==> src/rtl/rf_sequencer.sv <==
// rf_sequencer: command-driven initiator for the RF register file.
// Accepts one op per cmd handshake and drives the registered RF control word
// (O1Sel/O2Sel/FunSel/RSel/TSel/I), capturing O1/O2 for MOVE and READ.
module rf_sequencer #(
  parameter int unsigned DATA_W = 8,
  parameter int unsigned CNT_W  = 8
) (
  input  logic                clock,
  input  logic                reset_n,
  input  logic                cmd_valid,
  output logic                cmd_ready,
  input  logic [2:0]          cmd_op,
  input  logic [2:0]          cmd_src,
  input  logic [2:0]          cmd_dst,
  input  logic [DATA_W-1:0]   cmd_imm,
  output logic                rsp_valid,
  input  logic                rsp_ready,
  output logic [2*DATA_W-1:0] rsp_data,
  output logic [2:0]          O1Sel,
  output logic [2:0]          O2Sel,
  output logic [1:0]          FunSel,
  output logic [3:0]          RSel,
  output logic [3:0]          TSel,
  output logic [DATA_W-1:0]   I,
  input  logic [DATA_W-1:0]   O1,
  input  logic [DATA_W-1:0]   O2,
  output logic [CNT_W-1:0]    cmd_count
);

  localparam logic [2:0] OpNop  = 3'b000;
  localparam logic [2:0] OpLoad = 3'b001;
  localparam logic [2:0] OpClr  = 3'b010;
  localparam logic [2:0] OpInc  = 3'b011;
  localparam logic [2:0] OpDec  = 3'b100;
  localparam logic [2:0] OpMove = 3'b101;
  localparam logic [2:0] OpRead = 3'b110;

  localparam logic [1:0] FunClr  = 2'b00;
  localparam logic [1:0] FunLoad = 2'b01;
  localparam logic [1:0] FunDec  = 2'b10;
  localparam logic [1:0] FunInc  = 2'b11;

  typedef enum logic [2:0] {StIdle, StExec, StRd, StWr, StRsp} state_e;

  state_e     state_q;
  logic [2:0] op_q;
  logic [2:0] dst_q;

  // Reg code idx 0..3 maps to enable bit 3..0 (R1/T1 is the MSB).
  function automatic logic [3:0] reg_onehot(input logic [1:0] idx);
    return 4'b1000 >> idx;
  endfunction

  function automatic logic [1:0] fun_of(input logic [2:0] op);
    case (op)
      OpClr:   return FunClr;
      OpLoad:  return FunLoad;
      OpDec:   return FunDec;
      default: return FunInc;
    endcase
  endfunction

  assign cmd_ready = (state_q == StIdle);

  // Sequencer FSM; every RF control output is a register updated here.
  always_ff @(posedge clock or negedge reset_n) begin
    if (!reset_n) begin
      state_q   <= StIdle;
      op_q      <= OpNop;
      dst_q     <= 3'b000;
      O1Sel     <= 3'b000;
      O2Sel     <= 3'b000;
      FunSel    <= FunClr;
      RSel      <= 4'b0000;
      TSel      <= 4'b0000;
      I         <= '0;
      rsp_valid <= 1'b0;
      rsp_data  <= '0;
      cmd_count <= '0;
    end else begin
      // Enables are single-cycle pulses unless a write is being issued now.
      RSel <= 4'b0000;
      TSel <= 4'b0000;
      unique case (state_q)
        StIdle: begin
          if (cmd_valid) begin
            cmd_count <= cmd_count + CNT_W'(1);
            op_q      <= cmd_op;
            dst_q     <= cmd_dst;
            case (cmd_op)
              OpLoad, OpClr, OpInc, OpDec: begin
                FunSel <= fun_of(cmd_op);
                if (cmd_op == OpLoad) I <= cmd_imm;
                if (cmd_dst[2]) RSel <= reg_onehot(cmd_dst[1:0]);
                else            TSel <= reg_onehot(cmd_dst[1:0]);
                state_q <= StExec;
              end
              OpMove, OpRead: begin
                O1Sel   <= cmd_src;
                O2Sel   <= cmd_dst;
                state_q <= StRd;
              end
              default: ;  // NOP and undefined 111: counted, no RF activity
            endcase
          end
        end
        StExec: state_q <= StIdle;
        StRd: begin
          if (op_q == OpMove) begin
            I      <= O1;
            FunSel <= FunLoad;
            if (dst_q[2]) RSel <= reg_onehot(dst_q[1:0]);
            else          TSel <= reg_onehot(dst_q[1:0]);
            state_q <= StWr;
          end else begin
            rsp_data  <= {O1, O2};
            rsp_valid <= 1'b1;
            state_q   <= StRsp;
          end
        end
        StWr: state_q <= StIdle;
        StRsp: begin
          if (rsp_ready) begin
            rsp_valid <= 1'b0;
            state_q   <= StIdle;
          end
        end
        default: state_q <= StIdle;
      endcase
    end
  end

endmodule
==> config.mk <==
export PLATFORM = ihp-sg13g2
export DESIGN_NAME = rf_sequencer
export DESIGN_NICKNAME = d
export VERILOG_FILES = /design/src/rtl/rf_sequencer.sv
export SDC_FILE = /design/constraint.sdc
export NUM_CORES = 1
export LEC_CHECK = 0
export ABC_AREA = 1
export BUFFER_PORTS_ARGS = -buffer_cell sg13g2_buf_2
export CORE_ASPECT_RATIO = 0.9
export CORE_MARGIN = 20
export CORE_UTILIZATION = 45
export DETAILED_ROUTE_END_ITERATION = 8
export PLACE_DENSITY_LB_ADDON = 0.25
export SYNTH_ARGS = -nofsm -noshare
export SYNTH_HDL_FRONTEND = slang
export SYNTH_SLANG_ARGS = --single-unit
==> constraint.sdc <==
create_clock -name clock -period 3.9 [get_ports clock]
set_clock_uncertainty 0.15 [all_clocks]
set_input_delay 0.78 -clock clock [delete_from_list [all_inputs] [get_ports clock]]
set_output_delay 0.78 -clock clock [all_outputs]
set_load 0.01 [all_outputs]
==> ihp-sg13g2_excerpts/config.mk <==
# Some lines of ihp-sg13g2/config.mk
# A value set with ?= is a default, which the design's own settings replace.
export DONT_USE_CELLS += \
sg13g2_lgcp_1 \
sg13g2_sighold \
sg13g2_slgcp_1 \
sg13g2_dfrbp_2
export MIN_ROUTING_LAYER    ?= Metal2
export MAX_ROUTING_LAYER    ?= Metal5
==> ihp-sg13g2_excerpts/tech.lef <==
# Some lines of ihp-sg13g2/lef/sg13g2_tech.lef
LAYER Metal2
  TYPE ROUTING ;
  DIRECTION VERTICAL ;
  PITCH 0.48 ;
  WIDTH 0.20 ;
END Metal2
LAYER Metal3
  TYPE ROUTING ;
  DIRECTION HORIZONTAL ;
  PITCH 0.42 ;
  WIDTH 0.20 ;
END Metal3
LAYER Metal4
  TYPE ROUTING ;
  DIRECTION VERTICAL ;
  PITCH 0.48 ;
  WIDTH 0.20 ;
END Metal4
LAYER Metal5
  TYPE ROUTING ;
  DIRECTION HORIZONTAL ;
  PITCH 0.42 ;
  WIDTH 0.20 ;
END Metal5
# Some lines of ihp-sg13g2/lef/sg13g2_stdcell.lef
SITE CoreSite
  CLASS CORE ;
  SIZE 0.48 BY 3.78 ;
END CoreSite
==> ihp-sg13g2_excerpts/setRC.tcl <==
# Some lines of ihp-sg13g2/setRC.tcl
# kohm/um and pF/um, for estimates until the routed wires are extracted.
set_layer_rc -layer Metal2 -resistance 2.53519E-03 -capacitance 1.69121E-04
set_layer_rc -layer Metal3 -resistance 1.54329E-03 -capacitance 1.82832E-04
set_layer_rc -layer Metal4 -resistance 6.31424E-04 -capacitance 1.66454E-04
set_layer_rc -layer Metal5 -resistance 6.84051E-04 -capacitance 8.57431E-05
set_wire_rc -signal -resistance 2.07259E-03 -capacitance 1.73072E-04
set_wire_rc -clock -resistance 2.48603E-03 -capacitance 1.44812E-04
==> ihp-sg13g2_excerpts/cells.lib <==
/* Parts of the Liberty data used for synthesis and timing (excerpt, values as in the source).
   Cells: for some kinds of gate, the type with the most total area after synthesis (run 1). Some
   cells of the worst setup path after synthesis (run 1) are included. Some of that path's arcs have
   their delay table, with only the index points near the path's slews and loads. The other tables
   are samples, cut to their first index points. Other cells, attributes and tables are omitted. */
/* ihp-sg13g2/lib/sg13g2_stdcell_typ_1p20V_25C.lib */
library (sg13g2_stdcell_typ_1p20V_25C) {
  delay_model : table_lookup;
  capacitive_load_unit (1,pf);
  leakage_power_unit : "1pW";
  time_unit : "1ns";
  voltage_unit : "1V";
  input_threshold_pct_fall : 50;
  input_threshold_pct_rise : 50;
  nom_temperature : 25;
  nom_voltage : 1.2;
  output_threshold_pct_fall : 50;
  output_threshold_pct_rise : 50;
  slew_lower_threshold_pct_fall : 20;
  slew_lower_threshold_pct_rise : 20;
  slew_upper_threshold_pct_fall : 80;
  slew_upper_threshold_pct_rise : 80;
  operating_conditions (sg13g2_stdcell_typ_1p20V_25C) {
    process : 1;
    temperature : 25;
    voltage : 1.2;
  }
  power_lut_template (POWER_7x7ds1) {
    variable_1 : input_transition_time;
    variable_2 : total_output_net_capacitance;
  }
  lu_table_template (TIMING_DELAY_7x7ds1) {
    variable_1 : input_net_transition;
    variable_2 : total_output_net_capacitance;
  }
  power_lut_template (passive_POWER_7x1ds1) {
    variable_1 : input_transition_time;
  }
  cell (sg13g2_buf_1) {
    area : 7.2576;
    pin (X) {
      direction : "output";
      function : "A";
      timing () {
        related_pin : "A";
        timing_sense : positive_unate;
        timing_type : combinational;
        cell_rise (TIMING_DELAY_7x7ds1) {
          index_1 ("0.0186, 0.0966");
          index_2 ("0.0234, 0.039");
          values ( \
            "0.115315, 0.158891", \
            "0.149228, 0.192875" \
          );
        }
      }
    }
    pin (A) {
      direction : "input";
      capacitance : 0.00226339;
      rise_capacitance : 0.00229273;
      fall_capacitance : 0.00223405;
    }
  }
  cell (sg13g2_buf_4) {
    area : 14.5152;
    pin (X) {
      direction : "output";
      function : "A";
      timing () {
        related_pin : "A";
        timing_sense : positive_unate;
        timing_type : combinational;
        cell_fall (TIMING_DELAY_7x7ds1) {
          index_1 ("0.0186, 0.0966, 0.174");
          index_2 ("0.001, 0.0936");
          values ( \
            "0.0624446, 0.126646", \
            "0.0998451, 0.165055", \
            "0.124525, 0.191821" \
          );
        }
      }
    }
    pin (A) {
      direction : "input";
      capacitance : 0.00370215;
      rise_capacitance : 0.0038592;
      fall_capacitance : 0.00354511;
    }
  }
  cell (sg13g2_dfrbpq_1) {
    area : 48.9888;
    cell_leakage_power : 510.516;
    pin (Q) {
      direction : "output";
      function : "IQ";
    }
    pin (CLK) {
      direction : "input";
      capacitance : 0.00276968;
      rise_capacitance : 0.00296935;
      fall_capacitance : 0.00253673;
      internal_power () {
        rise_power (passive_POWER_7x1ds1) {
          index_1 ("0.0186, 0.0966");
          values ( \
            "0.0110468, 0.0106605" \
          );
        }
      }
    }
    pin (D) {
      direction : "input";
      capacitance : 0.00141962;
      rise_capacitance : 0.00140953;
      fall_capacitance : 0.00142972;
    }
    pin (RESET_B) {
      direction : "input";
      capacitance : 0.00508666;
      rise_capacitance : 0.00509659;
      fall_capacitance : 0.00507838;
    }
    ff (IQ,IQN) {
      clear : "RESET_B'";
      clocked_on : "CLK";
      next_state : "D";
    }
  }
  cell (sg13g2_inv_1) {
    area : 5.4432;
    cell_leakage_power : 63.0032;
    pin (Y) {
      direction : "output";
      function : "!(A)";
      timing () {
        related_pin : "A";
        timing_sense : negative_unate;
        timing_type : combinational;
        cell_fall (TIMING_DELAY_7x7ds1) {
          index_1 ("0.0186, 0.0966, 0.174");
          index_2 ("0.001, 0.0234");
          values ( \
            "0.0198838, 0.0721482", \
            "0.0396842, 0.11785", \
            "0.0504068, 0.151895" \
          );
        }
      }
    }
    pin (A) {
      direction : "input";
      capacitance : 0.00286745;
      rise_capacitance : 0.0029192;
      fall_capacitance : 0.00281571;
    }
  }
  cell (sg13g2_mux2_1) {
    area : 18.144;
    cell_leakage_power : 246.339;
    pin (X) {
      direction : "output";
      function : "(!S*A0)+(S*A1)";
    }
    pin (A0) {
      direction : "input";
      capacitance : 0.00278055;
      rise_capacitance : 0.00282301;
      fall_capacitance : 0.00273808;
    }
    pin (A1) {
      direction : "input";
      capacitance : 0.00288461;
      rise_capacitance : 0.0029269;
      fall_capacitance : 0.00284232;
    }
    pin (S) {
      direction : "input";
      capacitance : 0.00505031;
      rise_capacitance : 0.00509659;
      fall_capacitance : 0.00500403;
    }
  }
  cell (sg13g2_nand2_1) {
    area : 7.2576;
    cell_leakage_power : 81.2456;
    pin (Y) {
      direction : "output";
      function : "!(A*B)";
      timing () {
        related_pin : "A";
        timing_sense : negative_unate;
        timing_type : combinational;
        cell_rise (TIMING_DELAY_7x7ds1) {
          index_1 ("0.0186, 0.0966");
          index_2 ("0.001, 0.0234");
          values ( \
            "0.022718, 0.0868603", \
            "0.0437056, 0.129513" \
          );
        }
        cell_fall (TIMING_DELAY_7x7ds1) {
          index_1 ("0.0186, 0.0966, 0.174");
          index_2 ("0.001, 0.0234");
          values ( \
            "0.0301493, 0.124142", \
            "0.0529312, 0.165599", \
            "0.0657727, 0.201198" \
          );
        }
      }
      internal_power () {
        related_pin : "B";
        rise_power (POWER_7x7ds1) {
          index_1 ("0.0186, 0.0966");
          index_2 ("0.001, 0.0234, 0.039");
          values ( \
            "0.00191815, 0.00206323, 0.00203896", \
            "0.00176814, 0.00192937, 0.00193448" \
          );
        }
      }
    }
    pin (A) {
      direction : "input";
      capacitance : 0.00288593;
      rise_capacitance : 0.00292764;
      fall_capacitance : 0.00284422;
    }
    pin (B) {
      direction : "input";
      capacitance : 0.00297812;
      rise_capacitance : 0.00309603;
      fall_capacitance : 0.0028602;
    }
  }
  cell (sg13g2_nand3_1) {
    area : 9.072;
    pin (Y) {
      direction : "output";
      function : "!(A*B*C)";
      timing () {
        related_pin : "A";
        timing_sense : negative_unate;
        timing_type : combinational;
        cell_fall (TIMING_DELAY_7x7ds1) {
          index_1 ("0.0186, 0.0966, 0.174, 0.3294");
          index_2 ("0.001, 0.0234");
          values ( \
            "0.0439296, 0.180243", \
            "0.0694206, 0.217081", \
            "0.0856332, 0.252329", \
            "0.108146, 0.311207" \
          );
        }
      }
    }
    pin (A) {
      direction : "input";
      capacitance : 0.00287977;
      rise_capacitance : 0.00291574;
      fall_capacitance : 0.0028438;
    }
    pin (B) {
      direction : "input";
      capacitance : 0.00300949;
      rise_capacitance : 0.00311491;
      fall_capacitance : 0.00290407;
    }
    pin (C) {
      direction : "input";
      capacitance : 0.00297917;
      rise_capacitance : 0.00310025;
      fall_capacitance : 0.00285809;
    }
  }
  cell (sg13g2_nand4_1) {
    area : 10.8864;
    pin (Y) {
      direction : "output";
      function : "!(A*B*C*D)";
      timing () {
        related_pin : "A";
        timing_sense : negative_unate;
        timing_type : combinational;
        cell_rise (TIMING_DELAY_7x7ds1) {
          index_1 ("0.0966, 0.174");
          index_2 ("0.001, 0.0234, 0.039");
          values ( \
            "0.0525253, 0.133998, 0.17854", \
            "0.0650716, 0.168484, 0.217994" \
          );
        }
      }
    }
    pin (A) {
      direction : "input";
      capacitance : 0.00287103;
      rise_capacitance : 0.00290247;
      fall_capacitance : 0.00283958;
    }
    pin (B) {
      direction : "input";
      capacitance : 0.00301034;
      rise_capacitance : 0.00310698;
      fall_capacitance : 0.00291369;
    }
    pin (C) {
      direction : "input";
      capacitance : 0.00302907;
      rise_capacitance : 0.00313842;
      fall_capacitance : 0.00291972;
    }
    pin (D) {
      direction : "input";
      capacitance : 0.00299934;
      rise_capacitance : 0.00312127;
      fall_capacitance : 0.00287742;
    }
  }
  cell (sg13g2_o21ai_1) {
    area : 9.072;
    cell_leakage_power : 126.64;
    pin (Y) {
      direction : "output";
      function : "!((A1+A2)*B1)";
    }
    pin (A1) {
      direction : "input";
      capacitance : 0.00337155;
      rise_capacitance : 0.00346418;
      fall_capacitance : 0.00327892;
    }
    pin (A2) {
      direction : "input";
      capacitance : 0.0033406;
      rise_capacitance : 0.00352754;
      fall_capacitance : 0.00315366;
    }
    pin (B1) {
      direction : "input";
      capacitance : 0.00320963;
      rise_capacitance : 0.00329962;
      fall_capacitance : 0.00311964;
    }
  }
}
# ---- Yosys cells after proc, flatten, opt, wreduce, memory -nomap -nowiden
# Cells that the tools add are included.
dict set report op_classes {
  n_addsub 1
  n_eq_ne 16
  shift 2
  muxes 30
  n_bitwise 1
  reduce_logical 12
}
# operator count
set op_table {}
lappend op_table {{4-bit 2-to-1 mux} 10}
lappend op_table {{8-bit 2-to-1 mux} 4}
lappend op_table {{4-bit one-hot mux with 2 select lines} 2}
lappend op_table {{8-bit one-hot mux with 2 select lines} 1}
lappend op_table {{3-bit equality test, second input constant} 5}
lappend op_table {{3-bit by 2-bit equality test with 1-bit output, second input constant} 3}
lappend op_table {{3-bit 2-to-1 mux} 3}
lappend op_table {{3-bit one-hot mux with 3 select lines} 1}
lappend op_table {{3-bit AND reduction} 3}
lappend op_table {{8-bit by 1-bit adder with 8-bit output, second input constant} 1}
lappend op_table {{2-bit != test, second input constant} 4}
lappend op_table {{4-bit by 2-bit >> shifter with 4-bit output, first input constant} 2}
lappend op_table {{2-bit 2-to-1 mux} 3}
lappend op_table {{2-bit one-hot mux with 3 select lines} 1}
lappend op_table {{3-bit one-hot mux with 2 select lines} 1}
lappend op_table {{5-bit AND reduction} 1}
lappend op_table {{2-bit by 1-bit != test with 1-bit output, second input constant} 2}
lappend op_table {{2-bit one-hot mux with 2 select lines} 1}
lappend op_table {{2-bit AND reduction} 2}
lappend op_table {{4-bit AND reduction} 1}
lappend op_table {{2-bit nonzero test} 2}
lappend op_table {{4-bit OR reduction} 1}
lappend op_table {{3-bit by 1-bit equality test with 1-bit output, second input constant} 1}
lappend op_table {{3-bit logical NOT} 1}
lappend op_table {{5 further kinds} 6}
dict set report totals {
  register_bits 58
  in_bits 37
  output_inout_bits 50
  elab_cells 74
}

# ---- Longest topological paths before layout
# Gate-level depths: netlist (run 1).
dict set report logic_depth {
  depth_word 5
  ltp_mapped 9
  depth_no_buf 8
}

# ---- Least setup slack after synthesis (run 1)
# OpenSTA, ideal clock, no wires.
dict set report synth_timing {
  path_type {input-to-reg}
  startpoint {input cmd_op[0]}
  endpoint {register I[0]}
  setup_ns 0.119
  t_arrival_ns 1.446
  required_time_ns 3.631
  slack_ns 2.185
  cell_stages 9
  path_buffers 2
  cell_sequence {inv_1 -> nand2_1 -> nand3_1 -> nand4_1 -> buf_1 -> nand3_1 -> buf_4 -> nand2_1 -> nand2_1}
}
dict set report synth_between {
  elab_chain_cells 4
  elab_cells_between_ends 8
  classes_between {eq/ne (6); reduce/logical (2)}
}
# item line_no
set synth_lines {}
lappend synth_lines {{start: declaration} 12} ;# input logic [2:0] cmd_op,
lappend synth_lines {{3-bit by 1-bit equality test with 1-bit output, or another cell as far along} {90, 93}}
lappend synth_lines {{4-bit OR reduction} 90} ;# case (cmd_op)
lappend synth_lines {{2-bit by 1-bit != test with 1-bit output (no source line)} -}
lappend synth_lines {{5-bit AND reduction (no source line) (*)} -}
lappend synth_lines {{end signal: assignment} 93} ;# if (cmd_op == OpLoad) I <= cmd_imm;
lappend synth_lines {{end: declaration} 24} ;# output logic [DATA_W-1:0] I,
# Every way passes the cells marked *; elsewhere a longest branch is shown, timed or not.
# A chain may end at the register's enable or synchronous reset.

# ---- Worst setup path after layout (run 1)
dict set report layout_timing {
  startpoint {register state_q[2]}
  endpoint {output cmd_ready}
}
dict set report layout_between {
  elab_chain_cells 1
}
# item line_no
set layout_lines {}
lappend layout_lines {{start: declaration} 45} ;# state_e state_q;
lappend layout_lines {{start signal: assignment} 68} ;# state_q <= StIdle;
lappend layout_lines {{start signal: assignment} 96} ;# state_q <= StExec;
lappend layout_lines {{start signal: assignment} 101} ;# state_q <= StRd;
lappend layout_lines {{3-bit logical NOT} 63} ;# assign cmd_ready = (state_q == StIdle);
lappend layout_lines {{end: declaration} 11} ;# output logic cmd_ready,
# No other way between the ends.

# ---- Use of the excerpt's cells after synthesis (run 1)
# cell_type count total_area_um2
set synth_cells_by_type {}
lappend synth_cells_by_type {dfrbpq_1 58 2841.4}
lappend synth_cells_by_type {nand2_1 48 348.4}
lappend synth_cells_by_type {o21ai_1 28 254.0}
lappend synth_cells_by_type {mux2_1 12 217.7}
lappend synth_cells_by_type {inv_1 26 141.5}
lappend synth_cells_by_type {nand4_1 13 141.5}
lappend synth_cells_by_type {nand3_1 12 108.9}
lappend synth_cells_by_type {buf_1 6 43.5}
lappend synth_cells_by_type {buf_4 1 14.5}
lappend synth_cells_by_type {{types not in the excerpt (16)} 55 538.8}
lappend synth_cells_by_type {total 259 4650.3}

# ---- Cell delays on the worst setup path before layout (run 1)
# OpenSTA, ideal clock, no wires.
dict set report synth_path_start {
  path_type {input-to-reg}
  port_arrival_ns 0.7800
}
# cell_type arc edge_in_out in_slew_ns fanout output_load_pF cell_delay_ns t_out_ns
set synth_path_arcs {}
lappend synth_path_arcs {inv_1 {A to Y} {rise to fall} 0.0000 4 0.0118 0.0374 0.8174}
lappend synth_path_arcs {nand2_1 {A to Y} {fall to rise} 0.0381 2 0.0054 0.0418 0.8591}
lappend synth_path_arcs {nand3_1 {A to Y} {rise to fall} 0.0375 4 0.0116 0.1157 0.9749}
lappend synth_path_arcs {nand4_1 {A to Y} {fall to rise} 0.1196 1 0.0023 0.0613 1.0362}
lappend synth_path_arcs {buf_1 {A to X} {rise to rise} 0.0493 10 0.0291 0.1445 1.1807}
lappend synth_path_arcs {nand3_1 {A to Y} {rise to fall} 0.1266 1 0.0036 0.0933 1.2740}
lappend synth_path_arcs {buf_4 {A to X} {fall to fall} 0.0722 8 0.0228 0.1034 1.3774}
lappend synth_path_arcs {nand2_1 {A to Y} {fall to rise} 0.0338 1 0.0029 0.0327 1.4101}
lappend synth_path_arcs {nand2_1 {A to Y} {rise to fall} 0.0314 1 0.0014 0.0358 1.4458}
dict set report synth_capture {
  t_arrival_ns 1.4458
  required_time_ns 3.6307
  slack_ns 2.1849
}

==> metrics.txt, run 1 <==
# TYPE chip_impl_metric gauge
chip_impl_info{name="run_status",value="complete, but fails checks"} 1
chip_impl_info{name="violated_checks",value="fanout limit"} 1
chip_impl_metric{name="leakagePower",unit="nW"} 271
chip_impl_metric{name="post_synthesis_cell_area",unit="mm²"} 0.00465
chip_impl_metric{name="yosys.area.top_type_share",unit=""} 0.611
chip_impl_info{name="worst_hold_path_type",value="reg -> reg"} 1
chip_impl_metric{name="floorplan.die.height",unit="µm"} 136
chip_impl_metric{name="global_route_wire_length_before_repair",unit="µm"} 14400
chip_impl_info{name="cell_at_the_root_of_the_clock_tree",value="sg13g2_buf_4"} 1
chip_impl_metric{name="layout_nets",unit=""} 410
chip_impl_metric{name="detailedRoute.firstPassIterationCount",unit=""} 4
chip_impl_metric{name="max-slew-margin-rel",unit=""} 0.883
chip_impl_metric{name="worst_ir_drop_vdd",unit="µV"} 3780
chip_impl_metric{name="max_slew.worst_pin.slew",unit="ns"} 0.294
chip_impl_metric{name="timing.final.hold_violations",unit=""} 0
chip_impl_metric{name="clkLatencyLatePin",unit="ns"} 0.33
chip_impl_metric{name="globalRouteOverflowTotal",unit=""} 0
chip_impl_metric{name="antenna_violations_before_repair",unit=""} 0
chip_impl_metric{name="clock_tree.htree_level_count",unit=""} 4
chip_impl_info{name="post-synth-top-area-cell",value="sg13g2_dfrbpq_1"} 1
chip_impl_metric{name="final_period_minus_worst_setup_slack",unit="ns"} 1.80
chip_impl_metric{name="synthesis.instances",unit=""} 259
chip_impl_metric{name="die_w",unit="µm"} 147
chip_impl_metric{name="cts_repair_resize_count",unit=""} 0
chip_impl_metric{name="floorplan.initialDensity",unit=""} 0.481
chip_impl_metric{name="post-route-util",unit=""} 0.611
chip_impl_metric{name="hold_fix_buffers_cts",unit=""} 0
chip_impl_metric{name="grt_max_degree",unit=""} 17
chip_impl_metric{name="synth_nets",unit=""} 296
chip_impl_info{name="tritoncts_clock_tree",value="done"} 1
chip_impl_metric{name="min_period_over_period",unit=""} 0.461
chip_impl_metric{name="fillerInstances",unit=""} 521
chip_impl_metric{name="syn_area_per_cell",unit="µm²"} 18.0
chip_impl_metric{name="cts.reportedPaths.clkPinSlew",unit="ns"} 0.03
chip_impl_metric{name="max-cap-violations",unit=""} 0
chip_impl_metric{name="clock.fmax",unit="MHz"} 556
chip_impl_info{name="final_common_cell",value="sg13g2_buf_2"} 1
chip_impl_metric{name="worst-path-max-fanout",unit=""} 5
chip_impl_metric{name="avgRoutedWirePerCell",unit="µm"} 24.9
chip_impl_metric{name="layout-drive-gt1-share",unit=""} 0.294
chip_impl_metric{name="drcViolationCount",unit=""} 0
chip_impl_info{name="end_kind",value="output port"} 1
chip_impl_metric{name="num_vias",unit=""} 2107
chip_impl_info{name="synth_top_cells_by_area",value="sg13g2_dfrbpq_1, sg13g2_nand2_1, sg13g2_o21ai_1"} 1
chip_impl_metric{name="ff_latch_area",unit="mm²"} 0.00284
chip_impl_metric{name="place_congestion",unit=""} 0.512
chip_impl_metric{name="synth-seq-area-share",unit=""} 0.611
chip_impl_metric{name="post-cts-setup-buffers",unit=""} 0
chip_impl_metric{name="synth-warning-count",unit=""} 1
chip_impl_metric{name="synth_cell_type_count",unit=""} 25
chip_impl_metric{name="syn2layout_area_growth",unit="%"} 27.1
chip_impl_metric{name="grt_pass1_vias",unit=""} 2285
chip_impl_metric{name="tap_cells",unit=""} 0
chip_impl_metric{name="setup_viol_count_final",unit=""} 0
chip_impl_metric{name="post_layout_total_power",unit="mW"} 2.24
chip_impl_metric{name="cts_buffer_depth",unit=""} 2
chip_impl_metric{name="fp-row-count",unit=""} 24
chip_impl_metric{name="cp_data_arrival_time",unit="ns"} 0.87
chip_impl_metric{name="ys_seq_elements",unit=""} 58
chip_impl_metric{name="core",unit="mm²"} 0.00967
chip_impl_metric{name="detailed_place_hpwl",unit="µm"} 7670
chip_impl_metric{name="cts.sink_count",unit=""} 58
chip_impl_metric{name="drtAntennaViolNets",unit=""} 0
chip_impl_metric{name="avgViaCountPerCell",unit=""} 5.59
chip_impl_info{name="path_class",value="reg -> out"} 1
chip_impl_metric{name="drv_slew",unit=""} 0
chip_impl_metric{name="route.final.wire_length",unit="µm"} 9400
chip_impl_metric{name="cts-buffers-inserted",unit=""} 17
chip_impl_metric{name="worst-r2r-setup-slack",unit="ns"} 2.35
chip_impl_metric{name="antennaDiodeCount",unit=""} 0
chip_impl_metric{name="tns",unit="ns"} 0
chip_impl_metric{name="number_of_max_fanout_violations_in_the_final_report",unit=""} 1
chip_impl_metric{name="floorplan.die_area",unit="mm²"} 0.0201
chip_impl_metric{name="multi_input_area",unit="mm²"} 0.00157
chip_impl_metric{name="initialDrtViolationCount",unit=""} 120
chip_impl_info{name="grt_setup_unrepaired",value="no"} 1
chip_impl_metric{name="power.density_cell_area",unit="mW/mm²"} 379
chip_impl_metric{name="grtUsageTotal",unit=""} 0.0664
chip_impl_metric{name="cp_data_required_time",unit="ns"} 2.97
chip_impl_info{name="most-common-layout-cells",value="sg13g2_buf_2, sg13g2_dfrbpq_1, sg13g2_nand2_1, sg13g2_inv_1, sg13g2_o21ai_1"} 1
chip_impl_metric{name="port-buffer-count",unit=""} 86
chip_impl_metric{name="timing.hold.ws",unit="ns"} 0.138
chip_impl_metric{name="pin_count",unit=""} 87
chip_impl_info{name="critPathLaunchType",value="flop"} 1
synthesized netlist by cell type:
master            n
sg13g2_nand2_2    2
sg13g2_xnor2_1    4
sg13g2_o21ai_1   28
sg13g2_nand3b_1   1
sg13g2_and3_1     1
sg13g2_nand2b_1   3
sg13g2_xor2_1     1
sg13g2_buf_2      2
sg13g2_nor3_1     6
sg13g2_nor3_2     2
sg13g2_a22oi_1    1
sg13g2_buf_1      6
sg13g2_mux2_1    12
sg13g2_nand2_1   48
sg13g2_inv_2      3
sg13g2_a21oi_1   11
sg13g2_nor4_2     1
sg13g2_nor2_1    14
sg13g2_inv_1     26
sg13g2_nor2b_1    2
sg13g2_nand4_1   13
sg13g2_dfrbpq_1  58
sg13g2_buf_4      1
sg13g2_a21o_1     1
sg13g2_nand3_1   12
layer usage:
| metal | GRT usage | share of wire | routed length (µm) |
|---|---|---|---|
| Metal2 | 0.173 | 0.57 | 5320 |
| Metal3 | 0.102 | 0.43 | 4010 |
| Metal4 | 0 | 0.0070 | 66 |
| Metal5 | 0 | 0.00032 | 3 |
layout make-up:
type	instances	area share
sequential	58	0.481
clock inverter	6	0.00553
timing repair buffer	104	0.154
inverter	29	0.0276
multi-input combinational	163	0.266
clock buffer	17	0.0663
registers in the layout, indices dropped and copies added (netlist names):
name / flops
TSel: 4
state_q: 3
rsp_data: 16
FunSel: 2
cmd_count: 8
RSel: 4
O2Sel: 3
dst_q: 3
rsp_valid: 1
O1Sel: 3
I: 8
op_q: 3
critical path, stage by stage (launching register included):
cell	delay, ns
sg13g2_dfrbpq_1	0.20
sg13g2_nor3_2	0.20
sg13g2_buf_2	0.14
worst paths after layout:
check	cells after the start	from	to
setup / recovery	2	state_q[2]$_DFFE_PN0P_	cmd_ready
hold / removal	2	O2Sel[0]$_DFFE_PN0P_	O2Sel[0]$_DFFE_PN0P_
setup reg to reg	7	state_q[2]$_DFFE_PN0P_	O1Sel[1]$_DFFE_PN0P_
hold reg to reg	2	O2Sel[0]$_DFFE_PN0P_	O2Sel[0]$_DFFE_PN0P_
max in group asynchronous	4	reset_n	rsp_data[7]$_DFFE_PN0P_
min in group asynchronous	1	reset_n	cmd_count[7]$_DFFE_PN0P_
metrics by stage:
step                      cells  worst slack (ns)  area, µm²
after floorplan             259              2.18       4650
after CTS                   377              2.07       5910
after detailed placement    354              1.95       5480
after global placement      354              2.00       5480
final                       377              2.10       5910
after global routing        377              2.02       5910
cell families after synthesis:
logic type                after synthesis  share of synthesized area
DFF                                    58                      0.611
AOI/OAI and AO/OA                      41                     0.0811
buffers and inverters                  38                     0.0515
and+or+nand+nor                       105                      0.194
xor gates and xnor gates                5                     0.0156
muxes                                  12                     0.0468
report_power, final:
group	switching, mW	total (mW)	internal [mW]
combinational	0.285	0.525	0.241
sequential	0.0892	1.23	1.14
clock	0.170	0.483	0.313
total	0.544	2.24	1.70
Power figures use the tool's default switching activity.
==> inputs of run 2 (changes only) <==
--- a/config.mk
+++ b/config.mk
@@ -5,7 +5,7 @@
 export SDC_FILE = /design/constraint.sdc
 export NUM_CORES = 1
 export LEC_CHECK = 0
-export ABC_AREA = 1
+export ABC_AREA = 0
 export BUFFER_PORTS_ARGS = -buffer_cell sg13g2_buf_2
 export CORE_ASPECT_RATIO = 0.9
 export CORE_MARGIN = 20
==> constraint.sdc (replaced) <==
create_clock -name clock -period 1.8 [get_ports clock]
set_clock_uncertainty 0.15 [all_clocks]
set_input_delay 0.36 -clock clock [delete_from_list [all_inputs] [get_ports clock]]
set_output_delay 0.36 -clock clock [all_outputs]
set_load 0.01 [all_outputs]
==> run 2 against run 1 <==
  * The flow still finishes with violations (fanout limit)
  * Routed wire length decreased by 8.5%
  * Total power is 100% higher
  * First-iteration DRC count down 38%
  * Critical path type unchanged
  * Area after synthesis decreased by 2.7%
  * Final cell count is 20% lower
==> metrics.txt, run 2 <==
# TYPE chip_impl_metric gauge
chip_impl_info{name="run_status",value="complete, but fails checks"} 1
chip_impl_info{name="violated_checks",value="fanout limit"} 1
chip_impl_metric{name="setup_viol_count_final",unit=""} 0
chip_impl_metric{name="global_route.usage.metal3",unit=""} 0.103
chip_impl_metric{name="yosys.area.top_type_share",unit=""} 0.628
chip_impl_metric{name="max-slew-margin-rel",unit=""} 0.856
chip_impl_metric{name="grtUsageTotal",unit=""} 0.0617
chip_impl_metric{name="cts_buffer_depth",unit=""} 2
chip_impl_metric{name="max_slew.worst_pin.slew",unit="ns"} 0.360
chip_impl_info{name="hp-start",value="rsp_ready"} 1
chip_impl_metric{name="cp_data_arrival_time",unit="ns"} 0.84
chip_impl_metric{name="cts_repair_resize_count",unit=""} 0
chip_impl_info{name="worst_path_cell_chain",value="nor3_2, buf_2"} 1
chip_impl_metric{name="avgViaCountPerCell",unit=""} 5.79
chip_impl_metric{name="avgRoutedWirePerCell",unit="µm"} 28.4
chip_impl_metric{name="tns",unit="ns"} 0
chip_impl_metric{name="route.final.wire_length",unit="µm"} 8600
chip_impl_metric{name="min_period_over_period",unit=""} 0.751
chip_impl_metric{name="metal4_usage",unit=""} 0
chip_impl_info{name="layout_top_registers",value="rsp_data x16, I x8, cmd_count x8"} 1
chip_impl_metric{name="drtAntennaViolNets",unit=""} 0
chip_impl_metric{name="final_period_minus_worst_setup_slack",unit="ns"} 1.35
chip_impl_info{name="crit_path_top_delay_cell",value="sg13g2_dfrbpq_1"} 1
chip_impl_metric{name="worst-path-max-fanout",unit=""} 6
chip_impl_metric{name="cts.reportedPaths.clkPinSlew",unit="ns"} 0.03
chip_impl_metric{name="fp-row-count",unit=""} 24
chip_impl_metric{name="synth_nets",unit=""} 222
chip_impl_info{name="worstReg2RegStart",value="state_q[2]$_DFFE_PN0P_"} 1
chip_impl_info{name="ys.flop_type",value="sg13g2_dfrbpq_1"} 1
chip_impl_metric{name="die_w",unit="µm"} 146
chip_impl_metric{name="synth_cell_type_count",unit=""} 31
chip_impl_metric{name="synthesis.instances",unit=""} 185
chip_impl_info{name="synth_common_cells",value="sg13g2_dfrbpq_1, sg13g2_mux2_1, sg13g2_o21ai_1"} 1
chip_impl_info{name="critPathLaunchType",value="flop"} 1
chip_impl_metric{name="drv_slew",unit=""} 0
chip_impl_metric{name="syn2layout_area_growth",unit="%"} 26.9
chip_impl_metric{name="core",unit="mm²"} 0.00954
chip_impl_metric{name="post_synthesis_cell_area",unit="mm²"} 0.00453
chip_impl_metric{name="tap_cells",unit=""} 0
chip_impl_metric{name="floorplan.die.height",unit="µm"} 135
chip_impl_metric{name="syn_area_per_cell",unit="µm²"} 24.5
chip_impl_metric{name="initialDrtViolationCount",unit=""} 74
chip_impl_info{name="synth_top_cells_by_area",value="sg13g2_dfrbpq_1, sg13g2_mux2_1, sg13g2_xnor2_1"} 1
chip_impl_metric{name="cts-buffers-inserted",unit=""} 17
chip_impl_metric{name="hold_fix_buffers_cts",unit=""} 0
chip_impl_metric{name="detailedRoute.firstPassIterationCount",unit=""} 4
chip_impl_metric{name="leakagePower",unit="nW"} 280
chip_impl_info{name="path_class",value="reg -> out"} 1
chip_impl_metric{name="pin_count",unit=""} 87
chip_impl_info{name="top_usage_layer",value="Metal2"} 1
chip_impl_info{name="final_common_cell",value="sg13g2_buf_2"} 1
chip_impl_metric{name="layout_nets",unit=""} 336
chip_impl_metric{name="floorplan.die_area",unit="mm²"} 0.0197
chip_impl_metric{name="worst_ir_drop_vdd",unit="µV"} 5900
chip_impl_metric{name="cts.sink_count",unit=""} 58
chip_impl_metric{name="grt_max_degree",unit=""} 17
chip_impl_metric{name="place_congestion",unit=""} 0.542
chip_impl_metric{name="antenna_violations_before_repair",unit=""} 0
chip_impl_metric{name="synth-seq-area-share",unit=""} 0.628
chip_impl_info{name="post-synth-top-area-cell",value="sg13g2_dfrbpq_1"} 1
chip_impl_metric{name="antennaDiodeCount",unit=""} 0
chip_impl_metric{name="cp_data_required_time",unit="ns"} 1.29
chip_impl_metric{name="timing.final.hold_violations",unit=""} 0
chip_impl_metric{name="grt_pass1_vias",unit=""} 1930
chip_impl_info{name="most-common-layout-cells",value="sg13g2_buf_2, sg13g2_dfrbpq_1, sg13g2_mux2_1, sg13g2_buf_8, sg13g2_buf_1"} 1
chip_impl_metric{name="number_of_max_fanout_violations_in_the_final_report",unit=""} 1
chip_impl_metric{name="clock_tree.htree_level_count",unit=""} 4
chip_impl_metric{name="synth-warning-count",unit=""} 1
chip_impl_metric{name="port-buffer-count",unit=""} 86
chip_impl_metric{name="post-cts-setup-buffers",unit=""} 0
chip_impl_metric{name="detailed_place_hpwl",unit="µm"} 6830
chip_impl_metric{name="globalRouteOverflowTotal",unit=""} 0
chip_impl_metric{name="ys_seq_elements",unit=""} 58
chip_impl_info{name="grt_setup_unrepaired",value="no"} 1
chip_impl_info{name="end_kind",value="output port"} 1
chip_impl_info{name="crit_path_start",value="state_q[1]$_DFFE_PN0P_"} 1
chip_impl_info{name="yosysMostFrequentCell",value="sg13g2_dfrbpq_1"} 1
chip_impl_info{name="worst_hold_path_type",value="in -> reg"} 1
chip_impl_metric{name="drcViolationCount",unit=""} 0
chip_impl_metric{name="layout-drive-gt1-share",unit=""} 0.373
chip_impl_metric{name="clock.fmax",unit="MHz"} 740
chip_impl_metric{name="floorplan.initialDensity",unit=""} 0.475
chip_impl_info{name="cp_top_family",value="flip-flops"} 1
chip_impl_metric{name="largest_register_ff_count",unit=""} 16
chip_impl_info{name="cell_at_the_root_of_the_clock_tree",value="sg13g2_buf_4"} 1
chip_impl_metric{name="power.density_cell_area",unit="mW/mm²"} 779
chip_impl_metric{name="clkLatencyLatePin",unit="ns"} 0.32
chip_impl_metric{name="num_vias",unit=""} 1754
chip_impl_metric{name="critical_path.max_stage_delay",unit="ns"} 0.23
chip_impl_metric{name="timing.hold.ws",unit="ns"} 0.0389
chip_impl_metric{name="worst-path-buf-inv",unit=""} 1
chip_impl_metric{name="global_route_wire_length_before_repair",unit="µm"} 13000
chip_impl_info{name="largest-register",value="rsp_data"} 1
chip_impl_metric{name="max-cap-violations",unit=""} 0
chip_impl_metric{name="groute.layer.metal2.usage",unit=""} 0.149
chip_impl_info{name="tritoncts_clock_tree",value="done"} 1
-- run 2: final timing paths --
path                            slack [ns]                  endpoint  cells past startpoint
min in group asynchronous             0.12  cmd_count[3]$_DFFE_PN0P_                      1
worst max-delay path                  0.45                 cmd_ready                      2
max in group asynchronous             0.84      O1Sel[0]$_DFFE_PN0P_                      3
worst min register to register        0.13  cmd_count[7]$_DFFE_PN0P_                      1
worst min-delay path                  0.04     rsp_valid$_DFFE_PN0P_                      2
worst max register to register        0.46  rsp_data[15]$_DFFE_PN0P_                      4
-- run 2: layer usage --
metal | up-vias | wire (µm) | share of wire
Metal5 | - | 0 | 0
Metal4 | 0 | 62 | 0.0072
Metal3 | 20 | 4160 | 0.48
Metal2 | 796 | 4380 | 0.51
Metal1 | 938 | - | -
-- run 2: through the flow --
step | cell area [µm²] | utilization | power, mW | std cells | setup slack, ns
final | 5740 | 0.602 | 4.47 | 303 | 0.449
after CTS | 5740 | 0.602 | 4.52 | 303 | 0.423
after global routing | 5740 | 0.602 | 4.67 | 303 | 0.358
after floorplan | 4530 | - | 2.99 | 185 | 0.660
after detailed placement | 5320 | 0.558 | 3.47 | 280 | 0.442
after global placement | 5320 | 0.558 | 3.45 | 280 | 0.462
-- run 2: where the power goes --
| group | switching (mW) | internal (mW) | total, mW |
|---|---|---|---|
| Combinational | 0.379 | 0.499 | 0.877 |
| Clock | 0.364 | 0.677 | 1.04 |
| Sequential | 0.183 | 2.37 | 2.56 |
| Total | 0.925 | 3.55 | 4.47 |
-- run 2: cells by family (layout without fill, tap and decap cells) --
kind of cell	count (synthesis)	count (layout)	synth area share
simple gates	47	47	0.104
compound gates	17	17	0.0377
mux	43	43	0.173
flops	58	58	0.628
buf+inv	10	128	0.0261
xor+xnor	10	10	0.0321
-- run 2: layout make-up --
class                      instances  area (µm²)
timing repair buffer             100         882
fill                             477        3790
inverter                           5        27.2
clock buffer                      17         392
sequential                        58        2840
clock inverter                     6        32.7
multi-input combinational        117        1570
==> inputs of run 3 (changes only) <==
==> constraint.sdc (replaced) <==
create_clock -name clock -period 1.4 [get_ports clock]
set_clock_uncertainty 0.15 [all_clocks]
set_input_delay 0.28 -clock clock [delete_from_list [all_inputs] [get_ports clock]]
set_output_delay 0.28 -clock clock [all_outputs]
set_load 0.01 [all_outputs]
==> run 3 against run 2 <==
  * The run still ends with fanout limit unresolved
  * Clock power increased by 29%
  * Core utilization increased by 3.6 points
  * Largest power group unchanged
  * Via count increased by 3.4%
  * Setup slack got worse by 0.36 ns
  * Die area unchanged
  * Total power grew 30%
  * Global-route usage grew 0.28 points
==> metrics.txt, run 3 (synthesis gave the netlist of run 2 again) <==
# TYPE chip_impl_metric gauge
chip_impl_metric{name="cts.sink_count",unit=""} 58
chip_impl_metric{name="layout-drive-gt1-share",unit=""} 0.372
chip_impl_metric{name="clkLatencyLatePin",unit="ns"} 0.32
chip_impl_metric{name="fillerInstances",unit=""} 456
chip_impl_metric{name="min_period_over_period",unit=""} 0.938
chip_impl_metric{name="fp-row-count",unit=""} 24
chip_impl_metric{name="timing.hold.ws",unit="ns"} 0.0145
chip_impl_metric{name="cp_data_required_time",unit="ns"} 0.97
chip_impl_metric{name="drv_slew",unit=""} 0
chip_impl_metric{name="largest_register_ff_count",unit=""} 16
chip_impl_info{name="grt_setup_unrepaired",value="no"} 1
chip_impl_metric{name="cts-buffers-inserted",unit=""} 17
chip_impl_metric{name="place_congestion",unit=""} 0.551
chip_impl_metric{name="detailedRoute.firstPassIterationCount",unit=""} 4
chip_impl_metric{name="routed-wl-metal4",unit="µm"} 36
chip_impl_metric{name="fraction_of_power_consumed_by_sequential_logic",unit=""} 0.567
chip_impl_info{name="critPathLaunchType",value="flop"} 1
chip_impl_metric{name="floorplan.die_area",unit="mm²"} 0.0197
chip_impl_info{name="run_status",value="complete, but fails checks"} 1
chip_impl_metric{name="core",unit="mm²"} 0.00954
chip_impl_metric{name="floorplan.initialDensity",unit=""} 0.475
chip_impl_metric{name="cts.reportedPaths.clkPinSlew",unit="ns"} 0.03
chip_impl_metric{name="antennaDiodeCount",unit=""} 0
chip_impl_metric{name="critical_path.max_stage_delay",unit="ns"} 0.21
chip_impl_info{name="cell_at_the_root_of_the_clock_tree",value="sg13g2_buf_4"} 1
chip_impl_metric{name="max-slew-margin-rel",unit=""} 0.861
chip_impl_metric{name="timing.final.hold_violations",unit=""} 0
chip_impl_metric{name="max_slew.worst_pin.slew",unit="ns"} 0.350
chip_impl_metric{name="avgRoutedWirePerCell",unit="µm"} 27.5
chip_impl_metric{name="clock.fmax",unit="MHz"} 762
chip_impl_metric{name="initialDrtViolationCount",unit=""} 88
chip_impl_metric{name="clock_tree.htree_level_count",unit=""} 4
chip_impl_metric{name="p_int",unit="mW"} 4.60
chip_impl_metric{name="floorplan.die.height",unit="µm"} 135
chip_impl_metric{name="antenna_violations_before_repair",unit=""} 0
chip_impl_metric{name="number_of_max_fanout_violations_in_the_final_report",unit=""} 1
chip_impl_metric{name="num_vias",unit=""} 1813
chip_impl_metric{name="final_period_minus_worst_setup_slack",unit="ns"} 1.31
chip_impl_metric{name="netSwitchingPower",unit="mW"} 1.21
chip_impl_metric{name="avgViaCountPerCell",unit=""} 5.61
chip_impl_metric{name="drcViolationCount",unit=""} 0
chip_impl_metric{name="leakagePower",unit="nW"} 267
chip_impl_metric{name="syn2layout_area_growth",unit="%"} 34.4
chip_impl_metric{name="grtUsageTotal",unit=""} 0.0645
chip_impl_metric{name="cp_data_arrival_time",unit="ns"} 0.88
chip_impl_metric{name="power_frac_comb",unit=""} 0.202
chip_impl_metric{name="max-cap-violations",unit=""} 0
chip_impl_info{name="final_common_cell",value="sg13g2_buf_2"} 1
chip_impl_info{name="crit_path_top_delay_cell",value="sg13g2_dfrbpq_1"} 1
chip_impl_info{name="crit-reg2reg-capture",value="FunSel[1]$_DFFE_PN0P_"} 1
chip_impl_metric{name="tns",unit="ns"} 0
chip_impl_metric{name="setup_viol_count_final",unit=""} 0
chip_impl_info{name="tritoncts_clock_tree",value="done"} 1
chip_impl_metric{name="detailed_place_hpwl",unit="µm"} 6790
chip_impl_metric{name="power.density_cell_area",unit="mW/mm²"} 954
chip_impl_info{name="end_kind",value="output port"} 1
chip_impl_metric{name="drtAntennaViolNets",unit=""} 0
chip_impl_metric{name="globalRouteOverflowTotal",unit=""} 0
chip_impl_info{name="layout_top_registers",value="rsp_data x16, I x8, cmd_count x8"} 1
chip_impl_metric{name="port-buffer-count",unit=""} 86
chip_impl_info{name="largest-register",value="rsp_data"} 1
chip_impl_metric{name="pin_count",unit=""} 87
chip_impl_metric{name="worst_ir_drop_vdd",unit="µV"} 9960
chip_impl_metric{name="relative_contribution_of_the_clock_network_to_total_power",unit=""} 0.231
chip_impl_info{name="worst_path_cell_chain",value="nor3_2, buf_1, buf_2"} 1
chip_impl_info{name="worstReg2RegStart",value="state_q[2]$_DFFE_PN0P_"} 1
chip_impl_info{name="end_point_of_the_critical_path",value="cmd_ready"} 1
chip_impl_info{name="crit_path_start",value="state_q[2]$_DFFE_PN0P_"} 1
chip_impl_metric{name="grt_max_degree",unit=""} 17
chip_impl_metric{name="route.final.wire_length",unit="µm"} 8880
chip_impl_metric{name="routed-wl-metal3",unit="µm"} 4240
chip_impl_metric{name="cts_repair_resize_count",unit=""} 0
chip_impl_metric{name="grt_pass1_vias",unit=""} 2046
chip_impl_metric{name="global_route_wire_length_before_repair",unit="µm"} 13700
chip_impl_info{name="violated_checks",value="fanout limit"} 1
chip_impl_metric{name="tap_cells",unit=""} 0
chip_impl_metric{name="layout_nets",unit=""} 356
chip_impl_metric{name="wl_metal2",unit="µm"} 4600
chip_impl_metric{name="power.share.switching",unit=""} 0.208
chip_impl_metric{name="die_w",unit="µm"} 146
chip_impl_info{name="path_class",value="reg -> out"} 1
chip_impl_metric{name="worst-r2r-setup-slack",unit="ns"} 0.20
chip_impl_metric{name="reg2regPathDepth",unit=""} 5
chip_impl_info{name="worst_hold_path_type",value="in -> reg"} 1
chip_impl_metric{name="cts_buffer_depth",unit=""} 2
chip_impl_metric{name="worst-path-max-fanout",unit=""} 5
chip_impl_info{name="most-common-layout-cells",value="sg13g2_buf_2, sg13g2_dfrbpq_1, sg13g2_mux2_1, sg13g2_buf_8, sg13g2_dlygate4sd3_1"} 1
==> run 3: changes by cell type in the layout (fill, tap and decap cells not counted), sizes merged <==
cell         previous run  this run
buf                   117       120
dlygate4sd3             0        17
==> run 3: layout make-up <==
type                    instances  area [µm²]  area share
flip-flops and latches         58        2840       0.467
multi-input cells             117        1570       0.258
repair buffers                120        1220       0.201
clock buffers                  17         392      0.0644
clock inverters                 6        32.7     0.00537
inverters                       5        27.2     0.00447
==> run 3: critical path: cells and delay by family, from the launching register on <==
| family | cells | cell delay (ns) |
|---|---|---|
| DFF | 1 | 0.21 |
| and+or+nand+nor | 1 | 0.12 |
| buffers and inverters | 2 | 0.22 |
==> run 3: worst min path at each step <==
stage | start | to | slack [ns] | depth (start not counted)
floorplan | op_q[0]$_DFFE_PN0P_ | op_q[0]$_DFFE_PN0P_ | 0.11 | 2
global placement | cmd_count[7]$_DFFE_PN0P_ | cmd_count[7]$_DFFE_PN0P_ | 0.12 | 1
detailed placement | cmd_count[7]$_DFFE_PN0P_ | cmd_count[7]$_DFFE_PN0P_ | 0.12 | 1
CTS | O2[2] | rsp_data[2]$_DFFE_PN0P_ | 0.001 | 2
global route | O2[2] | rsp_data[2]$_DFFE_PN0P_ | 0.002 | 2
finish | O1[1] | rsp_data[9]$_DFFE_PN0P_ | 0.01 | 2
==> run 3: per-layer routing <==
layer | up-vias | global-route usage | part of all wire
Metal1 | 970 | - | -
Metal2 | 839 | 0.153 | 0.52
Metal3 | 4 | 0.111 | 0.48
Metal4 | 0 | 0 | 0.0041
Metal5 | - | 0 | 0
==> run 3: timing repair <==
action,CTS,global route
endpoints found under the hold margin,13,5
hold buffers,12,5
setup buffers,0,0
==> run 3: per-stage QoR <==
| stage | cell area (µm²) | cells | util | setup WS, ns | power [mW] |
|---|---|---|---|---|---|
| 3_3_place_gp | 5380 | 283 | 0.564 | 0.195 | 4.45 |
| 2_1_floorplan | 4530 | 185 | - | 0.260 | 3.85 |
| 4_1_cts | 6000 | 318 | 0.629 | 0.0708 | 5.85 |
| 5_1_grt | 6080 | 323 | 0.638 | 0.0198 | 6.07 |
| 3_5_place_dp | 5380 | 283 | 0.564 | 0.166 | 4.47 |
| 6_report | 6080 | 323 | 0.638 | 0.0875 | 5.81 |
==> run 3: power groups by stage <==
stage	clock [mW]	combinational [mW]	sequential [mW]
global route	1.45	1.28	3.34
global placement	0	1.15	3.30
floorplan	0	0.471	3.38
CTS	1.37	1.19	3.29
finish	1.34	1.17	3.29
detailed placement	0	1.15	3.31
